<file path="config.mk">
export PLATFORM = asap7
export DESIGN_NAME = tone_generator
export DESIGN_NICKNAME = d
export VERILOG_FILES = /design/src/rtl/tone_pkg.sv /design/src/rtl/tone_generator_ms_tick_gen.sv /design/src/rtl/tone_generator.sv
export SDC_FILE = /design/constraint.sdc
export NUM_CORES = 1
export LEC_CHECK = 0
export ABC_AREA = 0
export BUFFER_PORTS_ARGS = -buffer_cell BUFx4_ASAP7_75t_R
export CORE_UTILIZATION = 60
export CORNER = TC
export DETAILED_ROUTE_END_ITERATION = 8
export GPL_TIMING_DRIVEN = 1
export PLACE_DENSITY = 0.9
export SLEW_MARGIN = 10
export SYNTH_ARGS = -nofsm -noshare
export SYNTH_HDL_FRONTEND = slang
export SYNTH_SLANG_ARGS = --single-unit
</file>
<file path="constraint.sdc">
# times in ps, capacitances in fF
create_clock -name clk -period 475 [get_ports clk]
set_input_delay 95 -clock clk [delete_from_list [all_inputs] [get_ports clk]]
set_output_delay 95 -clock clk [all_outputs]
set_load 10 [all_outputs]
</file>
<file path="src/rtl/tone_pkg.sv">
// ============================================================================
// Module      : tone_pkg
// Description : Shared state encoding and clock constants for tone_generator.
// Revision    : 1.0 - initial release
// ============================================================================
`default_nettype none

package tone_pkg;

  localparam int unsigned CLK_HZ_DEFAULT = 100_000_000;

  // Clocks slower than 1 kHz still get a usable 1-cycle millisecond tick.
  function automatic int unsigned ms_div_f(input int unsigned clk_hz);
    return (clk_hz >= 32'd1000) ? (clk_hz / 32'd1000) : 32'd1;
  endfunction

  localparam int unsigned MS_DIV = ms_div_f(CLK_HZ_DEFAULT);

  typedef enum logic [1:0] {
    S_IDLE = 2'd0,
    S_TONE = 2'd1,
    S_REST = 2'd2
  } tone_state_t;

endpackage

`default_nettype wire

</file>
<file path="src/rtl/tone_generator_ms_tick_gen.sv">
// ============================================================================
// Module      : ms_tick_gen
// Description : Millisecond prescaler, one-cycle tick every DIV enabled cycles,
//               with synchronous clear. Built only with TONE_GEN_DURATION_EN.
// Revision    : 1.0 - initial release
// ============================================================================
`default_nettype none

`ifdef TONE_GEN_DURATION_EN
module ms_tick_gen
  import tone_pkg::*;
#(
  parameter int unsigned DIV = MS_DIV
) (
  input  logic clk,
  input  logic rst_n,
  input  logic clr_i,
  input  logic en_i,
  output logic tick_o
);

  localparam int unsigned   CW   = (DIV > 1) ? $clog2(DIV) : 1;
  localparam logic [CW-1:0] LAST = CW'(DIV - 1);

  logic [CW-1:0] cnt_q;
  logic [CW-1:0] cnt_d;

  assign tick_o = en_i && (cnt_q == LAST);

  always_comb begin
    cnt_d = cnt_q;
    if (clr_i) begin
      cnt_d = '0;
    end else if (en_i) begin
      cnt_d = tick_o ? '0 : (cnt_q + CW'(1));
    end
  end

  always_ff @(posedge clk or negedge rst_n) begin
    if (!rst_n) begin
      cnt_q <= '0;
    end else begin
      cnt_q <= cnt_d;
    end
  end

endmodule
`endif

`default_nettype wire

</file>
<file path="src/rtl/tone_generator.sv">
// ============================================================================
// Module      : tone_generator
// Description : Square-wave speaker driver with glitch-free retune; optional
//               note-duration timer compiled in by TONE_GEN_DURATION_EN.
// Revision    : 1.0 - initial release
// ============================================================================
`default_nettype none

module tone_generator
  import tone_pkg::*;
#(
  parameter int unsigned CLK_HZ = CLK_HZ_DEFAULT
) (
  input  logic        clk,
  input  logic        rst_n,
  input  logic [15:0] maxcount,
  input  logic        load,
  input  logic [15:0] duration_ms,
  output logic        speaker,
  output logic        busy,
  output logic        done
);

`ifdef TONE_GEN_DURATION_EN
  localparam tone_state_t SILENT_STATE = S_REST;
`else
  localparam tone_state_t SILENT_STATE = S_IDLE;
`endif

  tone_state_t state_q, state_d;
  logic [15:0] hcnt_q, hcnt_d;
  logic [15:0] cur_max_q, cur_max_d;
  logic [15:0] pend_q, pend_d;
  logic        pend_vld_q, pend_vld_d;
  logic        spk_q, spk_d;
  logic        done_q, done_d;

  logic        boundary;
  logic [15:0] next_max;
  logic        expire;

  assign boundary = (state_q == S_TONE) && (hcnt_q == (cur_max_q - 16'd1));
  assign next_max = load ? maxcount : pend_q;

`ifdef TONE_GEN_DURATION_EN
  localparam int unsigned TICK_DIV = ms_div_f(CLK_HZ);

  logic [15:0] dur_q, dur_d;
  logic [15:0] ms_cnt_q, ms_cnt_d;
  logic        ms_tick;
  logic        ms_en;

  assign ms_en  = (state_q != S_IDLE) && (dur_q != 16'd0);
  assign expire = ms_tick && ((ms_cnt_q + 16'd1) == dur_q);

  ms_tick_gen #(
    .DIV (TICK_DIV)
  ) u_ms_tick (
    .clk    (clk),
    .rst_n  (rst_n),
    .clr_i  (load),
    .en_i   (ms_en),
    .tick_o (ms_tick)
  );

  always_comb begin
    dur_d    = load ? duration_ms : dur_q;
    ms_cnt_d = ms_cnt_q;
    if (load || expire) begin
      ms_cnt_d = 16'd0;
    end else if (ms_tick) begin
      ms_cnt_d = ms_cnt_q + 16'd1;
    end
  end

  always_ff @(posedge clk or negedge rst_n) begin
    if (!rst_n) begin
      dur_q    <= 16'd0;
      ms_cnt_q <= 16'd0;
    end else begin
      dur_q    <= dur_d;
      ms_cnt_q <= ms_cnt_d;
    end
  end
`else
  logic unused_dur;
  assign unused_dur = ^duration_ms;
  assign expire     = 1'b0;
`endif

  always_ff @(posedge clk or negedge rst_n) begin
    if (!rst_n) begin
      state_q    <= S_IDLE;
      hcnt_q     <= 16'd0;
      cur_max_q  <= 16'd0;
      pend_q     <= 16'd0;
      pend_vld_q <= 1'b0;
      spk_q      <= 1'b0;
      done_q     <= 1'b0;
    end else begin
      state_q    <= state_d;
      hcnt_q     <= hcnt_d;
      cur_max_q  <= cur_max_d;
      pend_q     <= pend_d;
      pend_vld_q <= pend_vld_d;
      spk_q      <= spk_d;
      done_q     <= done_d;
    end
  end

  always_comb begin
    state_d    = state_q;
    hcnt_d     = hcnt_q;
    cur_max_d  = cur_max_q;
    pend_d     = pend_q;
    pend_vld_d = pend_vld_q;
    spk_d      = spk_q;
    done_d     = 1'b0;

    // A load that lands on duration expiry starts a fresh note instead.
    if (load && ((state_q != S_TONE) || expire)) begin
      hcnt_d     = 16'd0;
      spk_d      = 1'b0;
      pend_vld_d = 1'b0;
      if (maxcount != 16'd0) begin
        state_d   = S_TONE;
        cur_max_d = maxcount;
      end else begin
        state_d   = SILENT_STATE;
      end
    end else if (expire) begin
      done_d     = 1'b1;
      state_d    = S_IDLE;
      spk_d      = 1'b0;
      hcnt_d     = 16'd0;
      pend_vld_d = 1'b0;
    end else begin
      case (state_q)
        S_TONE: begin
          if (load) begin
            pend_d     = maxcount;
            pend_vld_d = 1'b1;
          end
          if (boundary) begin
            hcnt_d = 16'd0;
            if (load || pend_vld_q) begin
              pend_vld_d = 1'b0;
              cur_max_d  = next_max;
              if (next_max == 16'd0) begin
                spk_d   = 1'b0;
                state_d = SILENT_STATE;
              end else begin
                spk_d   = ~spk_q;
              end
            end else begin
              spk_d = ~spk_q;
            end
          end else begin
            hcnt_d = hcnt_q + 16'd1;
          end
        end
        S_IDLE, S_REST: begin
          spk_d = 1'b0;
        end
        default: begin
          state_d = S_IDLE;
          spk_d   = 1'b0;
        end
      endcase
    end
  end

  always_comb begin
    busy = (state_q != S_IDLE);
  end

  assign speaker = spk_q;
  assign done    = done_q;

endmodule

`default_nettype wire

</file>
<file path="asap7_excerpts/config.mk">
# Excerpt of asap7/config.mk
# A value set with ?= is a default, which the design's own settings replace.
export DONT_USE_CELLS          = *x1p*_ASAP7* *xp*_ASAP7*
export DONT_USE_CELLS          += SDF* ICG*
export IO_PLACER_H             ?= M4
export IO_PLACER_V             ?= M5
export PLACE_DENSITY ?= 0.60
export MIN_ROUTING_LAYER       ?= M2
export MIN_CLK_ROUTING_LAYER   ?= M4
export MAX_ROUTING_LAYER       ?= M7
</file>
<file path="asap7_excerpts/tech.lef">
# Excerpt of asap7/lef/asap7_tech_1x_201209.lef
LAYER M2
  TYPE ROUTING ;
  DIRECTION HORIZONTAL ;
  WIDTH 0.018 ;
  PITCH 0.045 0.036 ;
END M2
LAYER M3
  TYPE ROUTING ;
  DIRECTION VERTICAL ;
  PITCH 0.036 ;
  WIDTH 0.018 ;
END M3
LAYER M4
  TYPE ROUTING ;
  DIRECTION HORIZONTAL ;
  PITCH 0.048 ;
  WIDTH 0.024 ;
END M4
LAYER M5
  TYPE ROUTING ;
  DIRECTION VERTICAL ;
  PITCH 0.048 ;
  WIDTH 0.024 ;
END M5
LAYER M6
  TYPE ROUTING ;
  DIRECTION HORIZONTAL ;
  PITCH 0.064 ;
  WIDTH 0.032 ;
END M6
LAYER M7
  TYPE ROUTING ;
  DIRECTION VERTICAL ;
  PITCH 0.064 ;
  WIDTH 0.032 ;
  TYPE ROUTING ;
  DIRECTION VERTICAL ;
END M7
# Excerpt of asap7/lef/asap7sc7p5t_28_R_1x_220121a.lef
SITE asap7sc7p5t
  CLASS CORE ;
  SIZE 0.054 BY 0.270 ;
END asap7sc7p5t
</file>
<file path="asap7_excerpts/setRC.tcl">
# Excerpt of asap7/setRC.tcl
# Resistance in kohm and capacitance in fF, per um of wire. Final timing uses extracted values instead.
set_layer_rc -layer M2 -resistance 4.62311E-02 -capacitance 1.84542E-01
set_layer_rc -layer M3 -resistance 3.63251E-02 -capacitance 1.53955E-01
set_layer_rc -layer M4 -resistance 2.03083E-02 -capacitance 1.89434E-01
set_layer_rc -layer M5 -resistance 1.93005E-02 -capacitance 1.71593E-01
set_layer_rc -layer M6 -resistance 1.18619E-02 -capacitance 1.76146E-01
set_layer_rc -layer M7 -resistance 1.25311E-02 -capacitance 1.47030E-01
set_wire_rc -signal -resistance 3.23151E-02 -capacitance 1.73323E-01
set_wire_rc -clock -resistance 5.13971E-02 -capacitance 1.44549E-01
</file>
<file path="asap7_excerpts/cells.lib">
/* An excerpt, not the whole library; the values are those that the flow read. Cells: for some kinds
   of gate, the type with the most total area after synthesis (run 1). Some cells of the worst setup
   path after synthesis (run 1) are included. Some of that path's arcs have their delay table, with
   only the index points near the path's slews and loads. Of an arc's conditions, only those that
   set its delay on the path are kept. The other tables are samples, cut to their first index
   points. All files have the units and conditions of the first. Everything else is left out. */
/* asap7/lib/NLDM/asap7sc7p5t_AO_RVT_TT_nldm_211120.lib.gz */
library (asap7sc7p5t_AO_RVT_TT_nldm_211120) {
  delay_model : table_lookup;
  capacitive_load_unit (1,ff);
  leakage_power_unit : "1pW";
  time_unit : "1ps";
  voltage_unit : "1V";
  nom_temperature : 25;
  nom_voltage : 0.7;
  operating_conditions (PVT_0P7V_25C) {
    process : 1;
    temperature : 25;
    voltage : 0.7;
  }
  power_lut_template (power_template_7x7_x1) {
    variable_1 : input_transition_time;
    variable_2 : total_output_net_capacitance;
  }
  cell (AO211x2_ASAP7_75t_R) {
    area : 0.23328;
    leakage_power () {
      value : 187.765;
    }
    pin (Y) {
      direction : output;
      function : "(A1 * A2) + (B) + (C)";
      internal_power () {
        related_pin : "C";
        when : "(!A1 * !A2 * !B)";
        rise_power (power_template_7x7_x1) {
          index_1 ("5, 10, 20");
          index_2 ("1.44, 2.88");
          values ( \
            "0.150187, 0.15815", \
            "0.142841, 0.150582", \
            "0.133006, 0.138343" \
          );
        }
      }
    }
    pin (A1) {
      direction : input;
      capacitance : 0.904652;
      rise_capacitance : 0.889725;
      fall_capacitance : 0.904652;
    }
    pin (A2) {
      direction : input;
      capacitance : 0.85239;
      rise_capacitance : 0.844793;
      fall_capacitance : 0.85239;
    }
    pin (B) {
      direction : input;
      capacitance : 0.820134;
      rise_capacitance : 0.806436;
      fall_capacitance : 0.820134;
    }
    pin (C) {
      direction : input;
      capacitance : 0.859869;
      rise_capacitance : 0.859869;
      fall_capacitance : 0.858046;
    }
  }
}
/* asap7/lib/NLDM/asap7sc7p5t_INVBUF_RVT_TT_nldm_220122.lib.gz */
library (asap7sc7p5t_INVBUF_RVT_TT_nldm_211120) {
  lu_table_template (delay_template_7x7_x1) {
    variable_1 : input_net_transition;
    variable_2 : total_output_net_capacitance;
  }
  cell (BUFx6f_ASAP7_75t_R) {
    area : 0.1458;
    pin (Y) {
      direction : output;
      function : "A";
      timing () {
        related_pin : "A";
        timing_sense : positive_unate;
        timing_type : combinational;
        cell_fall (delay_template_7x7_x1) {
          index_1 ("5, 10, 20");
          index_2 ("2.88, 5.76, 11.52");
          values ( \
            "15.8558, 18.1043, 21.8641", \
            "17.6858, 19.9362, 23.7036", \
            "21.2604, 23.4789, 27.2467" \
          );
        }
      }
    }
    pin (A) {
      direction : input;
      capacitance : 1.20287;
      rise_capacitance : 1.20169;
      fall_capacitance : 1.20287;
    }
  }
}
/* asap7/lib/NLDM/asap7sc7p5t_OA_RVT_TT_nldm_211120.lib.gz */
library (asap7sc7p5t_OA_RVT_TT_nldm_211120) {
  lu_table_template (delay_template_7x7_x1) {
    variable_1 : input_net_transition;
    variable_2 : total_output_net_capacitance;
  }
  cell (OA21x2_ASAP7_75t_R) {
    area : 0.10206;
    leakage_power () {
      value : 177.822;
    }
    pin (Y) {
      direction : output;
      function : "(A1 * B) + (A2 * B)";
      timing () {
        related_pin : "A2";
        timing_sense : positive_unate;
        timing_type : combinational;
        cell_rise (delay_template_7x7_x1) {
          index_1 ("5, 10, 20");
          index_2 ("1.44, 2.88, 5.76");
          values ( \
            "20.4887, 24.1613, 30.5242", \
            "21.9589, 25.6327, 31.9927", \
            "25.0815, 28.7889, 35.1427" \
          );
        }
      }
    }
    pin (A1) {
      direction : input;
      capacitance : 0.554684;
      rise_capacitance : 0.547145;
      fall_capacitance : 0.554684;
    }
    pin (A2) {
      direction : input;
      capacitance : 0.584891;
      rise_capacitance : 0.583924;
      fall_capacitance : 0.584891;
    }
    pin (B) {
      direction : input;
      capacitance : 0.572654;
      rise_capacitance : 0.572654;
      fall_capacitance : 0.565111;
    }
  }
}
/* asap7/lib/NLDM/asap7sc7p5t_SEQ_RVT_TT_nldm_220123.lib */
library (asap7sc7p5t_SEQ_RVT_TT_nldm_220123) {
  lu_table_template (delay_template_7x7) {
    variable_1 : input_net_transition;
    variable_2 : total_output_net_capacitance;
  }
  power_lut_template (passive_power_template_7x1) {
    variable_1 : input_transition_time;
  }
  cell (DFFASRHQNx1_ASAP7_75t_R) {
    area : 0.37908;
    leakage_power () {
      value : 288.555;
    }
    pin (QN) {
      direction : output;
      function : "IQN";
      timing () {
        related_pin : "CLK";
        timing_sense : non_unate;
        timing_type : rising_edge;
        cell_rise (delay_template_7x7) {
          index_1 ("5, 10");
          index_2 ("2.88, 5.76");
          values ( \
            "65.0016, 79.1087", \
            "66.7304, 80.8384" \
          );
        }
      }
    }
    pin (CLK) {
      direction : input;
      capacitance : 0.462899;
      rise_capacitance : 0.462899;
      fall_capacitance : 0.461096;
      internal_power () {
        when : "(!D * !RESETN * !SETN * !QN)";
        rise_power (passive_power_template_7x1) {
          index_1 ("5, 10");
          values ( \
            "0.267014, 0.264108" \
          );
        }
      }
    }
    pin (D) {
      direction : input;
      capacitance : 0.561679;
      rise_capacitance : 0.561679;
      fall_capacitance : 0.558755;
    }
    pin (RESETN) {
      direction : input;
      capacitance : 0.73979;
      rise_capacitance : 0.73979;
      fall_capacitance : 0.737324;
    }
    pin (SETN) {
      direction : input;
      capacitance : 1.07945;
      rise_capacitance : 1.07724;
      fall_capacitance : 1.07945;
    }
    ff (IQN,IQNN) {
      clear : "!SETN";
      clocked_on : "CLK";
      next_state : "!D";
      preset : "!RESETN";
    }
  }
}
/* asap7/lib/NLDM/asap7sc7p5t_SIMPLE_RVT_TT_nldm_211120.lib.gz */
library (asap7sc7p5t_SIMPLE_RVT_TT_nldm_211120) {
  lu_table_template (delay_template_7x7_x1) {
    variable_1 : input_net_transition;
    variable_2 : total_output_net_capacitance;
  }
  cell (AND4x1_ASAP7_75t_R) {
    area : 0.10206;
    pin (Y) {
      direction : output;
      function : "(A * B * C * D)";
      timing () {
        related_pin : "B";
        timing_sense : positive_unate;
        timing_type : combinational;
        cell_rise (delay_template_7x7_x1) {
          index_1 ("20, 40, 80");
          index_2 ("0.72, 1.44, 2.88, 5.76");
          values ( \
            "31.2459, 35.3909, 42.3627, 54.6418", \
            "35.6354, 39.8292, 46.6872, 59.0501", \
            "42.0412, 46.3338, 53.5603, 66.1227" \
          );
        }
      }
    }
    pin (A) {
      direction : input;
      capacitance : 0.59462;
      rise_capacitance : 0.593463;
      fall_capacitance : 0.59462;
    }
    pin (B) {
      direction : input;
      capacitance : 0.552521;
      rise_capacitance : 0.552521;
      fall_capacitance : 0.541169;
    }
    pin (C) {
      direction : input;
      capacitance : 0.549304;
      rise_capacitance : 0.549304;
      fall_capacitance : 0.53609;
    }
    pin (D) {
      direction : input;
      capacitance : 0.567779;
      rise_capacitance : 0.567779;
      fall_capacitance : 0.554802;
    }
  }
  cell (NAND2x1_ASAP7_75t_R) {
    area : 0.08748;
    leakage_power () {
      value : 91.2355;
    }
    pin (Y) {
      direction : output;
      function : "(!A) + (!B)";
    }
    pin (A) {
      direction : input;
      capacitance : 0.990183;
      rise_capacitance : 0.990183;
      fall_capacitance : 0.953971;
    }
    pin (B) {
      direction : input;
      capacitance : 0.990331;
      rise_capacitance : 0.988843;
      fall_capacitance : 0.990331;
    }
  }
  cell (OR5x1_ASAP7_75t_R) {
    area : 0.11664;
    pin (Y) {
      direction : output;
      function : "(A) + (B) + (C) + (D) + (E)";
      timing () {
        related_pin : "C";
        timing_sense : positive_unate;
        timing_type : combinational;
        cell_fall (delay_template_7x7_x1) {
          index_1 ("10, 20");
          index_2 ("0.72, 1.44");
          values ( \
            "44.1317, 48.6544", \
            "46.1618, 50.6988" \
          );
        }
      }
    }
    pin (A) {
      direction : input;
      capacitance : 0.516661;
      rise_capacitance : 0.516661;
      fall_capacitance : 0.515297;
    }
    pin (B) {
      direction : input;
      capacitance : 0.469667;
      rise_capacitance : 0.458156;
      fall_capacitance : 0.469667;
    }
    pin (C) {
      direction : input;
      capacitance : 0.468006;
      rise_capacitance : 0.456165;
      fall_capacitance : 0.468006;
    }
    pin (D) {
      direction : input;
      capacitance : 0.468636;
      rise_capacitance : 0.457041;
      fall_capacitance : 0.468636;
    }
    pin (E) {
      direction : input;
      capacitance : 0.505944;
      rise_capacitance : 0.493509;
      fall_capacitance : 0.505944;
    }
  }
  cell (XNOR2x2_ASAP7_75t_R) {
    area : 0.16038;
    leakage_power () {
      value : 236.537;
    }
    pin (Y) {
      direction : output;
      function : "(A * B) + (!A * !B)";
      timing () {
        related_pin : "B";
        timing_sense : negative_unate;
        timing_type : combinational;
        when : "!A";
        cell_fall (delay_template_7x7_x1) {
          index_1 ("5, 10, 20");
          index_2 ("1.44, 2.88, 5.76");
          values ( \
            "34.1295, 37.7838, 43.7251", \
            "35.6131, 39.2336, 45.1802", \
            "38.2382, 41.883, 47.8217" \
          );
        }
      }
    }
    pin (A) {
      direction : input;
      capacitance : 0.972655;
      rise_capacitance : 0.968393;
      fall_capacitance : 0.972655;
    }
    pin (B) {
      direction : input;
      capacitance : 0.940348;
      rise_capacitance : 0.940348;
      fall_capacitance : 0.83577;
    }
  }
}
</file>
# Cells and area after synthesis (run 1), for the excerpt's cell types
# cell_type n total_area_um2
set synth_cells_by_type {}
lappend synth_cells_by_type {DFFASRHQNx1 51 19.333}
lappend synth_cells_by_type {AO211x2 18 4.199}
lappend synth_cells_by_type {OA21x2 37 3.776}
lappend synth_cells_by_type {NAND2x1 32 2.799}
lappend synth_cells_by_type {XNOR2x2 14 2.245}
lappend synth_cells_by_type {AND4x1 9 0.919}
lappend synth_cells_by_type {OR5x1 4 0.467}
lappend synth_cells_by_type {BUFx6f 3 0.437}
lappend synth_cells_by_type {{other types (24)} 195 16.986}
lappend synth_cells_by_type {total 363 51.161}

# Cell delays on the worst setup path before layout (run 1)
# Ideal clock, no wire load.
dict set report synth_path_start {
  path_kind {flip-flop to flip-flop}
  launch_clk_at_ps 0.0
}
# cell_type arc edge_in_out input_slew_ps output_load_fF cell_delay_ps out_arrival_ps
set synth_path_arcs {}
lappend synth_path_arcs {DFFASRHQNx1 CLK->QN rise->rise 0.0 4.07 69.1 69.1}
lappend synth_path_arcs {AND4x1 B->Y rise->rise 49.2 1.75 42.8 111.9}
lappend synth_path_arcs {BUFx6f A->Y rise->rise 24.2 7.13 24.2 136.1}
lappend synth_path_arcs {AND3x1 B->Y rise->rise 15.0 0.94 26.4 162.5}
lappend synth_path_arcs {XNOR2x2 B->Y rise->fall 15.3 1.02 35.9 198.5}
lappend synth_path_arcs {OR5x1 C->Y fall->fall 10.6 0.51 42.9 241.4}
lappend synth_path_arcs {OR5x1 E->Y fall->fall 14.5 1.20 50.4 291.8}
lappend synth_path_arcs {BUFx6f A->Y fall->fall 19.8 7.56 24.6 316.4}
lappend synth_path_arcs {AOI21x1 A2->Y fall->rise 13.4 4.71 28.1 344.5}
lappend synth_path_arcs {BUFx6f A->Y rise->rise 53.3 5.84 29.6 374.1}
lappend synth_path_arcs {OA21x2 A2->Y rise->rise 14.3 0.56 21.0 395.1}
dict set report synth_path_end {
  arrival_time_ps 395.1
  required_time_ps 456.2
  path_slack_ps 61.1
}

==> results.tsv, run 1 <==
stage	metric	value	unit
clock_network	htree depth	2	
clock_network	postcts setup bufs	0	
synthesis	Synth Instances	363	
routing	initial DRC count	77	
floorplan	# rows	33	
synthesis	largest cells by area after synthesis	DFFASRHQNx1 38%, AO211x2 8.2%, OA21x2 7.4%	
routing	DRC viols	0	
global_route	Total GRT Usage	8.78	%
clock_network	CTS Buf Count	5	
worst_setup_path	Worst Setup Start Kind	flop	
worst_setup_path	crit path DAT	486	ps
outcome	outcome	finished clean	
layout	Non-Filler Instances	492	
layout	nets	460	
floorplan	CORE AREA	81.8	um2
worst_setup_path	Worst Setup EP	cur_max_q[10]	
synthesis	syn avg cell area	0.141	um2
synthesis	Post-synth top cells	51 x DFFASRHQNx1, 37 x OA21x2, 35 x INVx1	
routing	Avg Vias per Cell	7.15	
placement	Cells after DPL	484	
worst_setup_path	buffer and inverter count on the worst path	0	
worst_setup_path	r2r startpoint	cur_max_q[1]	
timing	Slew headroom	58.9	%
clock_network	clock latency on the worst-skew pair	58	ps
worst_setup_path	crit path launch	cur_max_q[1]	
timing	clk_skew	6.55	ps
timing	period utilization	93.8	%
clock_network	cts repair resizes	0	
timing	Hold Worst Slack	52.6	ps
timing	worst slew pin tran	132	ps
floorplan	die footprint	126	um2
synthesis	YS warnings	1	
floorplan	Die Ht	11.2	um
layout	Inserted Diodes	0	
timing	Fmax achieved	2.24	GHz
worst_setup_path	WP data required	516	ps
clock_network	clk buf depth	2	
routing	final WL	868	um
synthesis	post-synthesis cell type count	32	
worst_setup_path	Setup crit end kind	flop	
global_route	grt total ovfl	0	
routing	WL per Instance	1.76	um
global_route	largest net degree at the start of global routing	55	
routing	Pre-Repair DR Iteration Count	4	
timing	Hold Vio Cnt, Final	0	
clock_network	clock slew seen by the registers of the worst setup and hold paths	46	ps
clock_network	CTS tree	done	
worst_setup_path	crit path cell chain	AND4x1 -> AND4x1 -> XNOR2x2 -> OR5x1 -> OR5x1 -> AOI21x1 -> OA21x2	
placement	IO Port Bufs	20	
timing	RSZ-0062 raised after global routing	false	
job	max-capacitance violation count	0	
worst_setup_path	r2r setup slk	29	ps
synthesis	area share of the largest cell type after synthesis	37.8	%
layout	Area growth syn-to-layout	11.3	%
worst_setup_path	slowest CP cell	DFFASRHQNx1	
worst_setup_path	critical path type	reg2reg	
worst_setup_path	critical path peak fanout	16	
timing	Setup Viol. Count Final	0	
worst_setup_path	Worst path max stage delay	87	ps
global_route	vias in the first global route	3299	
worst_setup_path	WP depth	7	
synthesis	Yosys reg bits	51	
min_path	Hold WC Path Type	in2async	
routing	total number of vias	3519	
synthesis	top-count cell post-synth	DFFASRHQNx1	
synthesis	FFs w/ async S/R, synth	100	%
placement	Final Wtd Congestion	0.569	
power_and_ir_drop	Power Total	0.000349	W
power_and_ir_drop	PwrDens	6120	nW/um2
clock_network	cts-stage hold buffer count	0	
routing	Final ANT Viol Nets	0	
synthesis	Synth area leader	DFFASRHQNx1	
power_and_ir_drop	peak supply drop	1.97	mV
synthesis	post-synthesis sequential area ratio	37.8	%
worst_setup_path	worst r2r dst	cur_max_q[10]	
worst_setup_path	CP delay by family, top	simple AND/OR/NAND/NOR gates	
power_and_ir_drop	LEAKAGE	40.3	nW
timing	Tmin final	446	ps
global_route	global-route wire length before repair	1460	um
synthesis	Mapped Area	51.2	um2
floorplan	Die Width	11.2	um
timing	Pins Over Slew Limit	0	
worst_setup_path	worst r2r path cells	7	
synthesis	Post-synth top flop	DFFASRHQNx1	
floorplan	Initial Util	62.5	%
layout	layout cell share with drive strength beyond 1	30.3	%
timing	Final TNS setup	0	ps
placement	post-DP HPWL	638	um
layout	fillers	408	
clock_network	Root Driver	BUFx2	
clock_network	clock sink total	51	
floorplan	# IOs	38	
[cells by family (layout without fill, tap and decap cells)]
logic type / Yosys count / after routing / synth area share (%)
AND/OR/NAND/NOR: 123 / 123 / 22.3
AO/OA/AOI/OAI: 110 / 110 / 27.0
buffers and inverters: 57 / 70 / 6.58
flip-flops: 51 / 51 / 37.8
XOR/XNOR: 19 / 19 / 5.96
other: 2 / 52 / 0.171
adder cells (fa/ha/maj): 1 / 1 / 0.256
[power by group]
group,leakage (nW),switching [W],internal [W]
combinational,30.5,0.0000555,0.0000725
clock,0.964,0.0000400,0.0000276
sequential,8.85,0.0000272,0.000126
total,40.3,0.000123,0.000226
[sequential cells by signal (all words and copies together) (netlist names)]
| name | cells |
|---|---|
| pend_vld_q | 1 |
| pend_q | 16 |
| state_q | 1 |
| speaker | 1 |
| hcnt_q | 16 |
| cur_max_q | 16 |
[metal layers]
layer	routed length [um]	part of all wire (%)	track usage, %
M6	0	0	0
M2	311	36	19.7
M5	13	1.5	1.58
M7	0	0	0
M3	461	53	19.3
M4	81	9.3	1.97
[stage by stage]
step           utilization (%)  area, um2  setup WS (ps)
2_1_floorplan                -       53.3           61.1
3_3_place_gp              68.6       56.1           44.0
3_5_place_dp              68.6       56.1           39.1
4_1_cts                   69.6       57.0           29.9
5_1_grt                   69.6       57.0           15.7
6_report                  69.6       57.0           29.3
[worst min path at each step]
stage	cells after the start	end	slack [ps]	startpoint
6_report	1	hcnt_q[12]	53	rst_n
2_1_floorplan	2	pend_q[10]	69	pend_q[10]
3_3_place_gp	2	pend_q[10]	71	pend_q[10]
4_1_cts	1	hcnt_q[12]	53	rst_n
3_5_place_dp	2	pend_q[10]	72	pend_q[10]
5_1_grt	1	hcnt_q[11]	51	rst_n
[layout make-up]
cell class                 instances  area [um2]  area share [%]
clock inverter                     1      0.0729           0.128
tap                               66        1.92            3.38
tie                               52        2.27            3.99
timing repair buffer              27        2.71            4.76
inverter                          35        1.53            2.69
sequential                        51        19.3            33.9
clock buffer                       7       0.744            1.31
multi-input combinational        253        28.4            49.8
[cell usage in the layout (no fill, tap or decap), types with 6 or more instances in the layout]
| cell | instances |
|---|---|
| TIEHIx1 | 51 |
| AND4x1 | 9 |
| AO32x1 | 14 |
| AND2x2 | 11 |
| BUFx4 | 20 |
| NAND2x1 | 32 |
| AO21x1 | 25 |
| OA21x2 | 37 |
| DFFASRHQNx1 | 51 |
| NOR2x1 | 22 |
| INVx1 | 35 |
| XNOR2x2 | 14 |
| OR4x1 | 12 |
| BUFx3 | 6 |
| OR3x1 | 13 |
| AND3x1 | 12 |
| AO211x2 | 18 |
No activity file was read; power rests on OpenSTA's default activity.
==> inputs of run 2 (changes only) <==
- CORE_MARGIN: not set -> 0.75
==> run 2 against run 1 <==
- first-iteration DRC count fell by 16%
- sequential cell count did not move
- core utilization barely moved
- combinational power barely moved
- worst setup slack improved by 1.2 ps
- clock power fell by 3%
- count of clock-buffer cells in the layout fell by 1
- clock skew rose by 0.22 ps
- sequential share of layout area barely moved
- routed wire length rose by 1.3%
- via count rose by 1.6%
- critical path type unchanged
==> results.tsv, run 2 (synthesis results as in run 1) <==
stage	metric	value	unit	change
worst_setup_path	crit path launch	cur_max_q[2]		was cur_max_q[1]
placement	Final Wtd Congestion	0.603		was 0.569
clock_network	clock latency on the worst-skew pair	60	ps	was 58 ps
power_and_ir_drop	Flop pwr share	43.9	%	about the same
routing	DRC viols	0		unchanged
routing	M3 WL	459	um	was 461 um
floorplan	# IOs	38		unchanged
routing	DR WL M4	83	um	was 81 um
layout	most frequent cells in the layout	51 x DFFASRHQNx1, 51 x TIEHIx1, 37 x OA21x2, 35 x INVx1, 32 x NAND2x1		unchanged
placement	post-DP HPWL	652	um	was 638 um
global_route	global-route wire length before repair	1470	um	was 1460 um
timing	Pins Over Slew Limit	0		unchanged
layout	area of the multi-input gates	28.4	um2	unchanged
layout	fillers	410		was 408
power_and_ir_drop	Power Total	0.000346	W	was 0.000349 W
power_and_ir_drop	P_int	0.000220	W	was 0.000226 W
layout	Regs by FF count	cur_max_q x16, hcnt_q x16, pend_q x16		unchanged
clock_network	CTS tree	done		unchanged
routing	total number of vias	3574		was 3519
timing	worst slew pin tran	162	ps	was 132 ps
worst_setup_path	critical path type	reg2reg		unchanged
timing	clk_skew	6.77	ps	was 6.55 ps
layout	Storage cell area	19.3	um2	unchanged
timing	Final TNS setup	0	ps	unchanged
worst_setup_path	crit path DAT	505	ps	was 486 ps
routing	final WL	879	um	was 868 um
power_and_ir_drop	Clock power frac	19.0	%	was 19.4%
power_and_ir_drop	switching part of the total	36.4	%	was 35.2%
power_and_ir_drop	PwrDens	6080	nW/um2	was 6120 nW/um2
routing	WL per Instance	1.78	um	was 1.76 um
worst_setup_path	Worst Setup Start Kind	flop		unchanged
worst_setup_path	r2r startpoint	cur_max_q[2]		was cur_max_q[1]
floorplan	# rows	33		unchanged
layout	nets	461		was 460
placement	IO Port Bufs	20		unchanged
layout	Area growth syn-to-layout	11.4	%	was 11.3%
clock_network	CTS Buf Count	5		unchanged
power_and_ir_drop	NetSw	0.000126	W	was 0.000123 W
clock_network	clk buf depth	2		unchanged
floorplan	die footprint	115	um2	was 126 um2
timing	Setup Viol. Count Final	0		unchanged
layout	fin util	69.7	%	was 69.6%
routing	Avg Vias per Cell	7.25		was 7.15
clock_network	clock sink total	51		unchanged
worst_setup_path	slowest CP cell	DFFASRHQNx1		unchanged
floorplan	Die Width	10.7	um	was 11.2 um
power_and_ir_drop	logic gate share of total power	37.1	%	was 36.7%
worst_setup_path	crit path cell chain	AND4x1 -> AND4x1 -> XNOR2x2 -> OR5x1 -> OR5x1 -> BUFx3 -> AO211x2 -> OA21x2		was AND4x1 -> AND4x1 -> XNOR2x2 -> OR5x1 -> OR5x1 -> AOI21x1 -> OA21x2
worst_setup_path	WP data required	536	ps	was 516 ps
clock_network	Root Driver	BUFx2		unchanged
global_route	vias in the first global route	3347		was 3299
routing	Pre-Repair DR Iteration Count	3		was 4
routing	Final ANT Viol Nets	0		unchanged
timing	Hold Vio Cnt, Final	0		unchanged
min_path	Hold WC Path Type	in2async		unchanged
power_and_ir_drop	peak supply drop	2.06	mV	was 1.97 mV
timing	Fmax achieved	2.25	GHz	was 2.24 GHz
floorplan	Die Ht	10.7	um	was 11.2 um
timing	Tmin final	445	ps	was 446 ps
layout	layout cell share with drive strength beyond 1	30.4	%	was 30.3%
timing	Slew headroom	49.4	%	was 58.9%
clock_network	htree depth	2		unchanged
job	max-capacitance violation count	0		unchanged
clock_network	clock slew seen by the registers of the worst setup and hold paths	51	ps	was 46 ps
worst_setup_path	Worst path max stage delay	82	ps	was 87 ps
timing	RSZ-0062 raised after global routing	false		unchanged
worst_setup_path	critical path peak fanout	17		was 16
global_route	Total GRT Usage	9.82	%	was 8.78%
worst_setup_path	Setup crit end kind	flop		unchanged
timing	period utilization	93.6	%	was 93.8%
global_route	grt total ovfl	0		unchanged
power_and_ir_drop	LEAKAGE	40.4	nW	was 40.3 nW
routing	initial DRC count	65		was 77
floorplan	CORE AREA	81.8	um2	unchanged
routing	M2 wire length	321	um	was 311 um
floorplan	Initial Util	62.5	%	unchanged
outcome	outcome	finished clean		unchanged
global_route	largest net degree at the start of global routing	52		was 55
layout	Inserted Diodes	0		unchanged
## run 2: cell type report
cell class,instances,share of cell area [%]
inverters,35,2.69
well taps,66,3.38
multi-input cells,253,49.8
tie cells,52,3.99
clock inverters,2,0.307
repair buffers,28,4.91
flip-flops and latches,51,33.9
clock buffers,6,0.998
## run 2: worst paths after layout
path / to / slack [ps] / cells past startpoint
worst max-delay path: cur_max_q[11] / 30 / 8
worst min-delay path: hcnt_q[11] / 45 / 1
worst max register to register: cur_max_q[11] / 30 / 8
worst min register to register: pend_q[7] / 70 / 2
max in group asynchronous: pend_vld_q / 388 / 1
min in group clk: pend_q[7] / 70 / 2
## run 2: what timing repair did
item	CTS	global route
hold buffers	0	0
endpoints found under the setup margin	0	16
setup buffers	0	1
gates resized for setup	0	0
## run 2: through the flow
stage	worst slack (ps)	cell area, um2	std cells	hold slack (ps)
finish	30.5	57.0	493	44.9
global route	19.9	57.0	493	46.1
CTS	12.7	56.8	492	49.9
detailed placement	22.1	56.1	484	72.6
global placement	26.3	56.1	484	70.7
floorplan	61.1	53.3	413	69.1
## run 2: worst max-delay path: cells and delay by family (launching register included)
family	cells	cell delay (ps)
AND/OR/NAND/NOR	4	227
flip-flops	1	82
AO/OA/AOI/OAI	2	49
XOR/XNOR	1	42
buffers and inverters	1	42
## run 2: power groups by stage
| stage | combinational (W) | clock [W] | sequential, W |
|---|---|---|---|
| 2_1_floorplan | 0.000112 | 0 | 0.000152 |
| 3_3_place_gp | 0.000125 | 0 | 0.000155 |
| 3_5_place_dp | 0.000127 | 0 | 0.000156 |
| 4_1_cts | 0.000128 | 0.0000661 | 0.000152 |
| 5_1_grt | 0.000134 | 0.0000691 | 0.000154 |
| 6_report | 0.000129 | 0.0000658 | 0.000152 |
## run 2: layer usage
metal / up-vias / part of all wire, % / global-route usage (%)
M7: - / 0 / 0
M6: 0 / 0 / 0
M5: 0 / 1.7 / 2.20
M4: 18 / 9.4 / 1.97
M3: 197 / 52 / 21.2
M2: 2009 / 37 / 22.4
M1: 1350 / - / -
